[src/rtl/led_status_pwm.sv]
// led_status_pwm: maps self-test status (busy/done/pass/error code) to
// low-duty RGB PWM bits for the iCE40 RGB LED driver.
//   clk        system clock (HFOSC)
//   reset      synchronous active-low reset
//   i_busy     level, test in progress
//   i_done     one-cycle pulse, test finished
//   i_pass     result, valid with i_done
//   i_err_code failure code, valid with i_done
//   led0/1/2   red/green/blue PWM bits (registered)
//   o_state    FSM state: 0 IDLE, 1 RUN, 2 PASS, 3 FAIL
module led_status_pwm #(
    parameter int unsigned TICK_DIV  = 48000,
    parameter int unsigned DIM_DUTY  = 8,
    parameter int unsigned ON_DUTY   = 64,
    parameter int unsigned RUN_HALF  = 250,
    parameter int unsigned FLASH_ON  = 200,
    parameter int unsigned FLASH_OFF = 300,
    parameter int unsigned GAP_TICKS = 1500
) (
    input  logic       clk,
    input  logic       reset,
    input  logic       i_busy,
    input  logic       i_done,
    input  logic       i_pass,
    input  logic [3:0] i_err_code,
    output logic       led0,
    output logic       led1,
    output logic       led2,
    output logic [1:0] o_state
);

    function automatic int unsigned max2(input int unsigned a, input int unsigned b);
        return (a > b) ? a : b;
    endfunction

    localparam int unsigned CNT_MAX = max2(max2(RUN_HALF, FLASH_ON), max2(FLASH_OFF, GAP_TICKS));
    localparam int unsigned CW      = $clog2(CNT_MAX + 1);
    localparam int unsigned PW      = $clog2(TICK_DIV);
    localparam logic [7:0]  DIM_D   = 8'(DIM_DUTY);
    localparam logic [7:0]  ON_D    = 8'(ON_DUTY);

    typedef enum logic [1:0] {
        ST_IDLE = 2'd0,
        ST_RUN  = 2'd1,
        ST_PASS = 2'd2,
        ST_FAIL = 2'd3
    } state_t;

    typedef enum logic [1:0] {
        FS_FLASH = 2'd0,
        FS_SPACE = 2'd1,
        FS_GAP   = 2'd2
    } fsub_t;

    state_t          state;
    fsub_t           fsub;
    logic [7:0]      pwm_cnt;
    logic [PW-1:0]   presc;
    logic            tick_c;
    logic [CW-1:0]   run_cnt;
    logic            blue_lit;
    logic [CW-1:0]   ph_cnt;
    logic [3:0]      flash_cnt;
    logic [3:0]      err_code;
    logic [7:0]      duty0_c;
    logic [7:0]      duty1_c;
    logic [7:0]      duty2_c;

    assign tick_c  = (presc == PW'(TICK_DIV - 1));
    assign o_state = state;

    // Free-running PWM counter and tick prescaler; independent of FSM state.
    always_ff @(posedge clk) begin
        if (!reset) begin
            pwm_cnt <= 8'd0;
            presc   <= '0;
        end else begin
            pwm_cnt <= pwm_cnt + 8'd1;
            presc   <= tick_c ? '0 : presc + PW'(1);
        end
    end

    // Status FSM with pattern counters; PASS/FAIL are left only by reset.
    always_ff @(posedge clk) begin
        if (!reset) begin
            state     <= ST_IDLE;
            fsub      <= FS_FLASH;
            run_cnt   <= '0;
            blue_lit  <= 1'b0;
            ph_cnt    <= '0;
            flash_cnt <= 4'd0;
            err_code  <= 4'd0;
        end else if ((state == ST_IDLE || state == ST_RUN) && i_done) begin
            // done outranks busy in the same cycle
            if (i_pass) begin
                state <= ST_PASS;
            end else begin
                state     <= ST_FAIL;
                err_code  <= i_err_code;
                fsub      <= FS_FLASH;
                ph_cnt    <= '0;
                flash_cnt <= 4'd0;
            end
        end else begin
            case (state)
                ST_IDLE: begin
                    if (i_busy) begin
                        state    <= ST_RUN;
                        run_cnt  <= '0;
                        blue_lit <= 1'b1;
                    end
                end
                ST_RUN: begin
                    if (tick_c) begin
                        if (run_cnt == CW'(RUN_HALF - 1)) begin
                            run_cnt  <= '0;
                            blue_lit <= ~blue_lit;
                        end else begin
                            run_cnt <= run_cnt + CW'(1);
                        end
                    end
                end
                ST_PASS: ;
                ST_FAIL: begin
                    // code 0 is steady red, so its counters stay frozen
                    if (tick_c && err_code != 4'd0) begin
                        case (fsub)
                            FS_FLASH: begin
                                if (ph_cnt == CW'(FLASH_ON - 1)) begin
                                    ph_cnt    <= '0;
                                    flash_cnt <= flash_cnt + 4'd1;
                                    fsub      <= (flash_cnt + 4'd1 == err_code) ? FS_GAP : FS_SPACE;
                                end else begin
                                    ph_cnt <= ph_cnt + CW'(1);
                                end
                            end
                            FS_SPACE: begin
                                if (ph_cnt == CW'(FLASH_OFF - 1)) begin
                                    ph_cnt <= '0;
                                    fsub   <= FS_FLASH;
                                end else begin
                                    ph_cnt <= ph_cnt + CW'(1);
                                end
                            end
                            default: begin
                                if (ph_cnt == CW'(GAP_TICKS - 1)) begin
                                    ph_cnt    <= '0;
                                    flash_cnt <= 4'd0;
                                    fsub      <= FS_FLASH;
                                end else begin
                                    ph_cnt <= ph_cnt + CW'(1);
                                end
                            end
                        endcase
                    end
                end
                default: state <= ST_IDLE;
            endcase
        end
    end

    // Duty selection from current state; unlit colours get duty 0.
    always_comb begin
        duty0_c = 8'd0;
        duty1_c = 8'd0;
        duty2_c = 8'd0;
        case (state)
            ST_IDLE: duty2_c = DIM_D;
            ST_RUN:  duty2_c = blue_lit ? ON_D : 8'd0;
            ST_PASS: duty1_c = ON_D;
            ST_FAIL: begin
                if (err_code == 4'd0 || fsub == FS_FLASH) begin
                    duty0_c = ON_D;
                end
            end
            default: ;
        endcase
    end

    // Registered PWM compares.
    always_ff @(posedge clk) begin
        if (!reset) begin
            led0 <= 1'b0;
            led1 <= 1'b0;
            led2 <= 1'b0;
        end else begin
            led0 <= (pwm_cnt < duty0_c);
            led1 <= (pwm_cnt < duty1_c);
            led2 <= (pwm_cnt < duty2_c);
        end
    end

endmodule

[config.mk]
export PLATFORM = ihp-sg13g2
export DESIGN_NAME = led_status_pwm
export DESIGN_NICKNAME = d
export VERILOG_FILES = /design/src/rtl/led_status_pwm.sv
export SDC_FILE = /design/constraint.sdc
export NUM_CORES = 1
export LEC_CHECK = 0
export BUFFER_PORTS_ARGS = -buffer_cell sg13g2_buf_2
export CORE_MARGIN = 20
export CORE_UTILIZATION = 35
export DETAILED_ROUTE_END_ITERATION = 8
export GPL_ROUTABILITY_DRIVEN = 0
export PLACE_DENSITY = 0.5
export RECOVER_POWER = 25
export REMOVE_ABC_BUFFERS = 1
export SLEW_MARGIN = 20
export SYNTH_ARGS = -nofsm -noshare
export SYNTH_HDL_FRONTEND = slang
export SYNTH_SLANG_ARGS = --single-unit
[constraint.sdc]
create_clock -name clk -period 3.6 [get_ports clk]
set_input_delay 0.72 -clock clk [delete_from_list [all_inputs] [get_ports clk]]
set_output_delay 0.72 -clock clk [all_outputs]
set_load 0.01 [all_outputs]
==> results.toml, run 1 <==
[run_status]
status = "complete, but fails checks"
violations = "fanout limit"

[cts]
tritoncts = "done"
numCtsBuffers = 17
cts_buffer_depth = 2
cts.sinks = 62
post_cts_resized = 0
insertion_delay_ns = 0.33
cts_hold_buffers = 0
cts_setup_buffers = 0
path_clk_slew_ns = 0.03
cts_root_buf = "buf_4"
h-tree-depth = 4

[setup_path]
worst-r2r-setup-slack_ns = 1.87
critPathMostFrequentCell = "buf_1"
critical_path_required_ns = 3.80
critPathSlowestCell = "nor2b_1"
slowest_delay_ns = 0.34
arrival_ns = 1.98
crit_fanout = 7
worstSetupStartpointType = "primary input"
path_class = "in -> reg"
endpoint_kind = "flip-flop"
critical_path.cell_chain = "buf_2 -> nor2b_2 -> nor2b_1 -> a21oi_2 -> buf_1 -> buf_1 -> nor2_1 -> xnor2_1 -> nor3_1"

[sta]
rsz0062_at_grt = "false"
slew_violations = 0
setup_tns_ns = 0
final_hold_viol_count = 0
fin_crit_ns = 1.79
slew_headroom = 0.853
worst_pin_slew_ns = 0.370
finalSetupViolations = 0
drv_fanout = 1
max_freq_mhz = 560
skew_ns = 0.00406
hold_ws_ns = 0.302
finalCritPeriodShare = 0.496

[yosys]
syn_area_per_cell_um2 = 16.8
synth.most_common_cell = "dfrbpq_1"
yosys.area.top_type = "dfrbpq_1"
ys.warnings.count = 1
ys_ff_latch = 62
synth_cells = 353
synth_top_cells_by_area = "dfrbpq_1 (51%), nor2_1 (7.0%), xor2_1 (5.1%), xnor2_1 (4.4%), nand2_1 (2.6%)"
mappedNetlistArea_mm2 = 0.00593
ys_top_cells_by_count = "dfrbpq_1 (62), nor2_1 (57), nand2_1 (21), xor2_1 (21), xnor2_1 (18)"
seq_area_frac_synth = 0.512
synth_cell_types = 32
yosysTopAreaCellShare = 0.512
synth_flop_cell = "dfrbpq_1"

[routing]
antenna_left = 0
wirelength_mm = 9.12
wire_per_inst_um = 20.4
firstDrtPassIters = 4
drc = 0
vias_per_cell = 5.58
vias = 2499
initialDrtViolationCount = 66

[grt]
grt_pass1_vias = 2629
antenna_found_initial = 0
grt_start_max_net_pins = 17
grt_use_total = 0.0472
overflow = 0
grt_pass1_wl_mm = 15.4

[placed_design]
io_buffers = 13
dp.cells = 429
hpwl_mm = 6.85

[floorplan]
dieWidth_um = 170
io_pins = 14
core_area_mm2 = 0.0162
start_util = 0.367
floorplan.die.height_um = 170
die_area_mm2 = 0.0289
well_tap_count = 0
num_rows = 33

[finish]
instances_no_fill = 448
drive_gt1_frac = 0.0714
fill_cells = 1013
multi_input_area_mm2 = 0.00274
regArea_mm2 = 0.00304
fin_nets = 457
area.growth.synth_to_final_pct = 16.2
antennaDiodeCount = 0

[pwr]
ir_worst_vdd_v = 0.00267
p_per_area_mw_per_mm2 = 224
pwr-share-seq = 0.617
p_int_mw = 1.30
p_clk_frac = 0.344
p_sw_mw = 0.241
switching_share = 0.156
leakage_nw = 599
p_comb_frac = 0.038

[run]
max_cap_viol_count = 0

[worst_hold_path]
hp-class = "reg -> reg"
[power by group through the flow]
| stage | logic, mW | clock network, mW | registers, mW |
|---|---|---|---|
| global route | 0.0674 | 0.578 | 0.954 |
| CTS | 0.0601 | 0.548 | 0.953 |
| global placement | 0.0598 | 0 | 0.963 |
| floorplan | 0.0381 | 0 | 0.962 |
| finish | 0.0595 | 0.532 | 0.953 |
| detailed placement | 0.0598 | 0 | 0.963 |
[cells by family after synthesis]
family / synth area share
muxes: 0.0153
and+or+nand+nor: 0.286
buffers and inverters: 0.0245
other: 0.00122
DFF: 0.512
AOI/OAI and AO/OA: 0.0649
xor gates and xnor gates: 0.0955
[metrics by stage]
step           utilization  power (mW)  instance area [µm²]  setup slack (ns)
6_report             0.426        1.55                 6890              1.81
5_1_grt              0.426        1.60                 6890              1.63
4_1_cts              0.426        1.56                 6890              1.84
3_5_place_dp         0.402        1.02                 6490              1.50
3_3_place_gp         0.402        1.02                 6490              1.56
2_1_floorplan            -        1.00                 6300              1.76
[registers in the layout, summed over array words and instances, names as in the netlist]
name	flops
blue_lit	1
err_code	4
flash_cnt	4
fsub	2
led0	1
led1	1
led2	1
o_state	2
ph_cnt	11
presc	16
pwm_cnt	8
run_cnt	11
[worst max-delay path, delay by kind of cell]
kind	cells	cell delay, ns
xor+xnor	1	0.08
simple gates	4	0.68
compound gates	1	0.12
buf+inv	3	0.40
[path summary, 6_finish.rpt]
kind / startpoint / to / depth (start not counted)
setup / recovery: i_done / ph_cnt[3] / 9
hold / removal: pwm_cnt[0] / pwm_cnt[0] / 1
setup reg to reg: presc[11] / run_cnt[3] / 7
hold reg to reg: pwm_cnt[0] / pwm_cnt[0] / 1
[layout make-up]
| cell class | instances | share of cell area |
|---|---|---|
| multi-input combinational | 268 | 0.398 |
| clock buffer | 17 | 0.0569 |
| timing repair buffer | 23 | 0.0266 |
| clock inverter | 2 | 0.00158 |
| tie | 62 | 0.0653 |
| inverter | 14 | 0.0111 |
| sequential | 62 | 0.441 |
[per-layer routing]
layer | track usage | wire length (µm) | share of wire | vias to the layer above
Metal1 | - | - | - | 1390
Metal2 | 0.111 | 4780 | 0.52 | 1092
Metal3 | 0.0808 | 4300 | 0.47 | 17
Metal4 | 0 | 36 | 0.0039 | 0
Metal5 | 0 | 0 | 0 | -
[placed cells by master (no fill, tap or decap), drive strengths merged, types with 10 or more instances in the layout]
cell type / instances
nand4: 12
buf: 40
nor4: 12
inv: 16
dfrbpq: 62
nand2: 21
xnor2: 18
a21oi: 17
tiehi: 62
nand3: 16
o21ai: 13
nor3: 13
nor2: 57
xor2: 21
and2: 14
nor2b: 10
Note: power is estimated with default switching activity, not from simulation.
==> inputs of run 2 (changes only) <==
- PLACE_DENSITY: 0.5 -> 0.52
- clock period: 3.6 -> 1.5 ns (I/O delays scaled with it)
==> results.toml, run 2 (synthesized netlist as in run 1, its figures left out) <==
[finish]
largest_register_ffs = 16
drive_gt1_frac = 0.0896
top_regs = "presc x16, ph_cnt x11, run_cnt x11"
fin_nets = 478
fill_cells = 1006
instances_no_fill = 469
regMostFlops = "presc"
final_cell_mix = "tiehi (62), dfrbpq_1 (58), nor2_1 (57), buf_1 (30)"
area.growth.synth_to_final_pct = 19.5
antennaDiodeCount = 0
final_common_cell = "tiehi"

[sta]
finalCritPeriodShare = 0.945
finalSetupViolations = 0
worst_slack_ns = 0.0820
setup_tns_ns = 0
max_freq_mhz = 705
skew_ns = 0.00393
worst_pin_slew_ns = 0.277
final_hold_viol_count = 0
fin_crit_ns = 1.42
slew_headroom = 0.890
slew_violations = 0
drv_fanout = 1

[floorplan]
well_tap_count = 0
dieWidth_um = 170
die_area_mm2 = 0.0289
start_util = 0.367
floorplan.die.height_um = 170
num_rows = 33
io_pins = 14
core_area_mm2 = 0.0162

[cts]
cts.sinks = 62
path_clk_slew_ns = 0.03
tritoncts = "done"
cts_buffer_depth = 2
numCtsBuffers = 17
h-tree-depth = 4
cts_root_buf = "buf_4"
insertion_delay_ns = 0.33

[placed_design]
hpwl_mm = 6.90
dp_slack_ns = 0.0415
io_buffers = 13
dp.cells = 441

[worst_hold_path]
hp-class = "in -> reg"

[routing]
initialDrtViolationCount = 68
drc = 0
vias = 2625
antenna_left = 0
firstDrtPassIters = 4
wirelength_mm = 9.29
wire_per_inst_um = 19.8
vias_per_cell = 5.60

[setup_path]
crit_fanout = 8
path_class = "reg -> reg"
worstSetupStartpointType = "flip-flop"
endpoint_kind = "flip-flop"
critical_path_required_ns = 1.72
arrival_ns = 1.64

[pwr]
pwr-share-seq = 0.616
ir_worst_vdd_v = 0.00801
p_clk_frac = 0.342
p_per_area_mw_per_mm2 = 524
power.total_mw = 3.71
p_comb_frac = 0.042
switching_share = 0.155
leakage_nw = 591
p_int_mw = 3.14
p_sw_mw = 0.573

[grt]
grt_pass1_vias = 2760
grt_pass1_wl_mm = 15.5
overflow = 0
grt_use_total = 0.0475
grt_start_max_net_pins = 17
antenna_found_initial = 0

[run]
max_cap_viol_count = 0

[run_status]
status = "complete, but fails checks"
violations = "fanout limit"
[run 2: changes by cell type in the layout (fill, tap and decap cells not counted)]
cell	before	now
buf_1	14	30
nor4_1	10	9
dfrbpq_1	62	58
buf_2	9	13
buf_8	16	17
dfrbpq_2	0	4
nor4_2	2	3
[run 2: critical path, stage by stage, from the launching register on]
cell and delay [ns]:
dfrbpq_2 0.20, nand4_1 0.14, nor4_2 0.21, buf_1 0.13, a21oi_2 0.11, buf_1 0.10, a21oi_2 0.15, mux2_1 0.20
and2_1 0.07
[run 2: per-layer routing]
metal,track usage,vias to the layer above,wire length (µm),part of all wire
Metal1,-,1428,-,-
Metal2,0.113,1170,4730,0.51
Metal3,0.0803,27,4400,0.47
Metal4,0,0,157,0.017
Metal5,0,-,0,0
[run 2: worst paths after layout]
check	start	to	slack (ns)	depth (start not counted)
max reg2reg	presc[12]	flash_cnt[0]	0.08	8
min reg2reg	pwm_cnt[0]	pwm_cnt[0]	0.31	1
max	presc[12]	flash_cnt[0]	0.08	8
min	i_pass	o_state[0]	0.14	2
[run 2: cell type report]
cell class / instances / area, µm² / area share
sequential: 62 / 3040 / 0.430
multi-input combinational: 268 / 2750 / 0.388
tie: 62 / 450 / 0.0635
clock buffer: 17 / 392 / 0.0553
timing repair buffer: 44 / 359 / 0.0507
inverter: 14 / 76.2 / 0.0108
clock inverter: 2 / 10.9 / 0.00154
[run 2: what timing repair did]
action / in CTS / in global routing
setup endpoints to repair: 0 / 22
gates resized for setup: 0 / 7
hold buffers: 0 / 0
setup buffers: 0 / 9
hold endpoints to repair: 0 / 0
[run 2: metrics by stage]
stage	hold slack [ns]	instance area (µm²)	utilization
after CTS	0.130	7000	0.433
after detailed placement	0.301	6600	0.408
final	0.143	7080	0.438
after floorplan	0.270	6300	-
after global routing	0.117	7080	0.438
after global placement	0.291	6600	0.408
[run 2: power groups by stage]
stage	Combinational [mW]	Clock, mW	Sequential (mW)
5_1_grt	0.176	1.38	2.29
2_1_floorplan	0.0913	0	2.31
4_1_cts	0.153	1.31	2.29
3_3_place_gp	0.153	0	2.31
6_report	0.154	1.27	2.29
3_5_place_dp	0.152	0	2.31
==> inputs of run 3 (changes only) <==
--- a/config.mk
+++ b/config.mk
@@ -9,7 +9,8 @@
 export CORE_MARGIN = 20
 export CORE_UTILIZATION = 35
+export CTS_CLUSTER_DIAMETER = 150
 export DETAILED_ROUTE_END_ITERATION = 8
 export GPL_ROUTABILITY_DRIVEN = 0
-export PLACE_DENSITY = 0.52
+export PLACE_DENSITY = 0.5
 export RECOVER_POWER = 25
 export REMOVE_ABC_BUFFERS = 1
==> constraint.sdc (replaced) <==
create_clock -name clk -period 1.6 [get_ports clk]
set_input_delay 0.08 -clock clk [delete_from_list [all_inputs] [get_ports clk]]
set_output_delay 0.08 -clock clk [all_outputs]
set_load 0.01 [all_outputs]
==> results.toml, run 3 (synthesized netlist as in run 1, its figures left out) <==
[floorplan]
io_pins = 14
die_area_mm2 = 0.0289
core_area_mm2 = 0.0162
well_tap_count = 0
start_util = 0.367
dieWidth_um = 170
num_rows = 33
floorplan.die.height_um = 170

[finish]
fill_cells = 992
largest_register_ffs = 16
fin_nets = 480
regMostFlops = "presc"
area.growth.synth_to_final_pct = 20.3
top_regs = "presc x16, ph_cnt x11, run_cnt x11"
final_cell_mix = "dfrbpq_1 (62), tiehi (62), nor2_1 (57), buf_1 (26)"
multi_input_area_mm2 = 0.00274
drive_gt1_frac = 0.0743
fin_util = 0.441
antennaDiodeCount = 0
regArea_mm2 = 0.00304
instances_no_fill = 471

[sta]
worst_pin_slew_ns = 0.291
setup_tns_ns = 0
finalCritPeriodShare = 0.901
fin_crit_ns = 1.44
max_freq_mhz = 694
finalSetupViolations = 0
slew_headroom = 0.884
drv_fanout = 1
hold_ws_ns = 0.297
rsz0062_at_grt = "false"
skew_ns = 0.00639
slew_violations = 0
final_hold_viol_count = 0

[placed_design]
dp.cells = 441
io_buffers = 13
hpwl_mm = 7.02

[run_status]
status = "complete, but fails checks"
violations = "fanout limit"

[worst_hold_path]
hp-class = "reg -> reg"
min_from = "pwm_cnt[0]"

[pwr]
p_per_area_mw_per_mm2 = 489
leakage_nw = 590
power.total_mw = 3.49
ir_worst_vdd_v = 0.00524

[grt]
grt_pass1_vias = 2755
grt_pass1_wl_mm = 15.7
antenna_found_initial = 0
grt_use_total = 0.0484
overflow = 0
grt_start_max_net_pins = 17

[cts]
cts_root_buf = "buf_4"
path_clk_slew_ns = 0.03
numCtsBuffers = 17
h-tree-depth = 4
cts_buffer_depth = 2
tritoncts = "done"
cts.sinks = 62
insertion_delay_ns = 0.33

[routing]
firstDrtPassIters = 4
drc = 0
wire_per_inst_um = 19.7
antenna_left = 0
initialDrtViolationCount = 114
vias_per_cell = 5.48
wirelength_mm = 9.27
vias = 2581

[setup_path]
critical_path_required_ns = 1.81
endpoint_kind = "flip-flop"
reg2reg_from = "presc[0]"
cp-endpoint = "ph_cnt[10]"
r2r-end = "ph_cnt[10]"
path_class = "reg -> reg"
critPathLaunch = "presc[0]"
worst-r2r-setup-slack_ns = 0.16
ff2ff_path_depth = 7
worstSetupStartpointType = "flip-flop"
crit_fanout = 8
arrival_ns = 1.65

[run]
max_cap_viol_count = 0
run 3: cell types whose count changed in the layout (fill, tap and decap cells not counted), sizes merged:
| cell | before | now |
|---|---|---|
| buf | 61 | 55 |
| dlygate4sd3 | 0 | 8 |
run 3: where the power goes:
| group | total (mW) | internal [mW] | switching [mW] |
|---|---|---|---|
| Sequential | 2.14 | 2.13 | 0.0153 |
| Clock | 1.19 | 0.756 | 0.437 |
| Combinational | 0.152 | 0.0631 | 0.0885 |
| Total | 3.49 | 2.95 | 0.541 |
run 3: repair_timing:
item                       in CTS  in global routing
hold buffers                    6                  2
setup endpoints to repair       0                 11
resized for setup               0                  0
setup buffers                   0                  3
hold endpoints to repair        6                  2
run 3: critical path: stages, from the launching register on:
cell	delay, ns
dfrbpq_1	0.22
nand4_1	0.16
nor4_2	0.23
a21oi_2	0.17
buf_2	0.15
nor4_1	0.20
xnor2_1	0.13
nor2_1	0.05
run 3: through the flow:
stage	cell area [µm²]	setup WS, ns
2_1_floorplan	6300	0.198
5_1_grt	7130	0.0176
3_3_place_gp	6580	0.164
6_report	7130	0.159
3_5_place_dp	6580	0.139
4_1_cts	7090	0.119
run 3: layout make-up:
cell class                 instances  share of cell area
clock inverter                     2             0.00153
sequential                        62               0.426
timing repair buffer              46              0.0600
multi-input combinational        268               0.384
tie                               62              0.0631
clock buffer                      17              0.0549
inverter                          14              0.0107
run 3: how the worst min path moves through the flow:
stage	end	slack, ns	cells after the start
finish	pwm_cnt[0]	0.30	1
global route	run_cnt[6]	0.29	6
CTS	err_code[3]	0.01	3
detailed placement	err_code[2]	0.26	2
global placement	o_state[0]	0.26	2
floorplan	err_code[0]	0.17	1
run 3: per-layer routing:
| metal | share of wire | wire [µm] | up-vias | global-route usage |
|---|---|---|---|---|
| Metal1 | - | - | 1430 | - |
| Metal2 | 0.54 | 4970 | 1132 | 0.117 |
| Metal3 | 0.46 | 4220 | 19 | 0.0808 |
| Metal4 | 0.0079 | 73 | 0 | 0 |
| Metal5 | 0 | 0 | - | 0 |
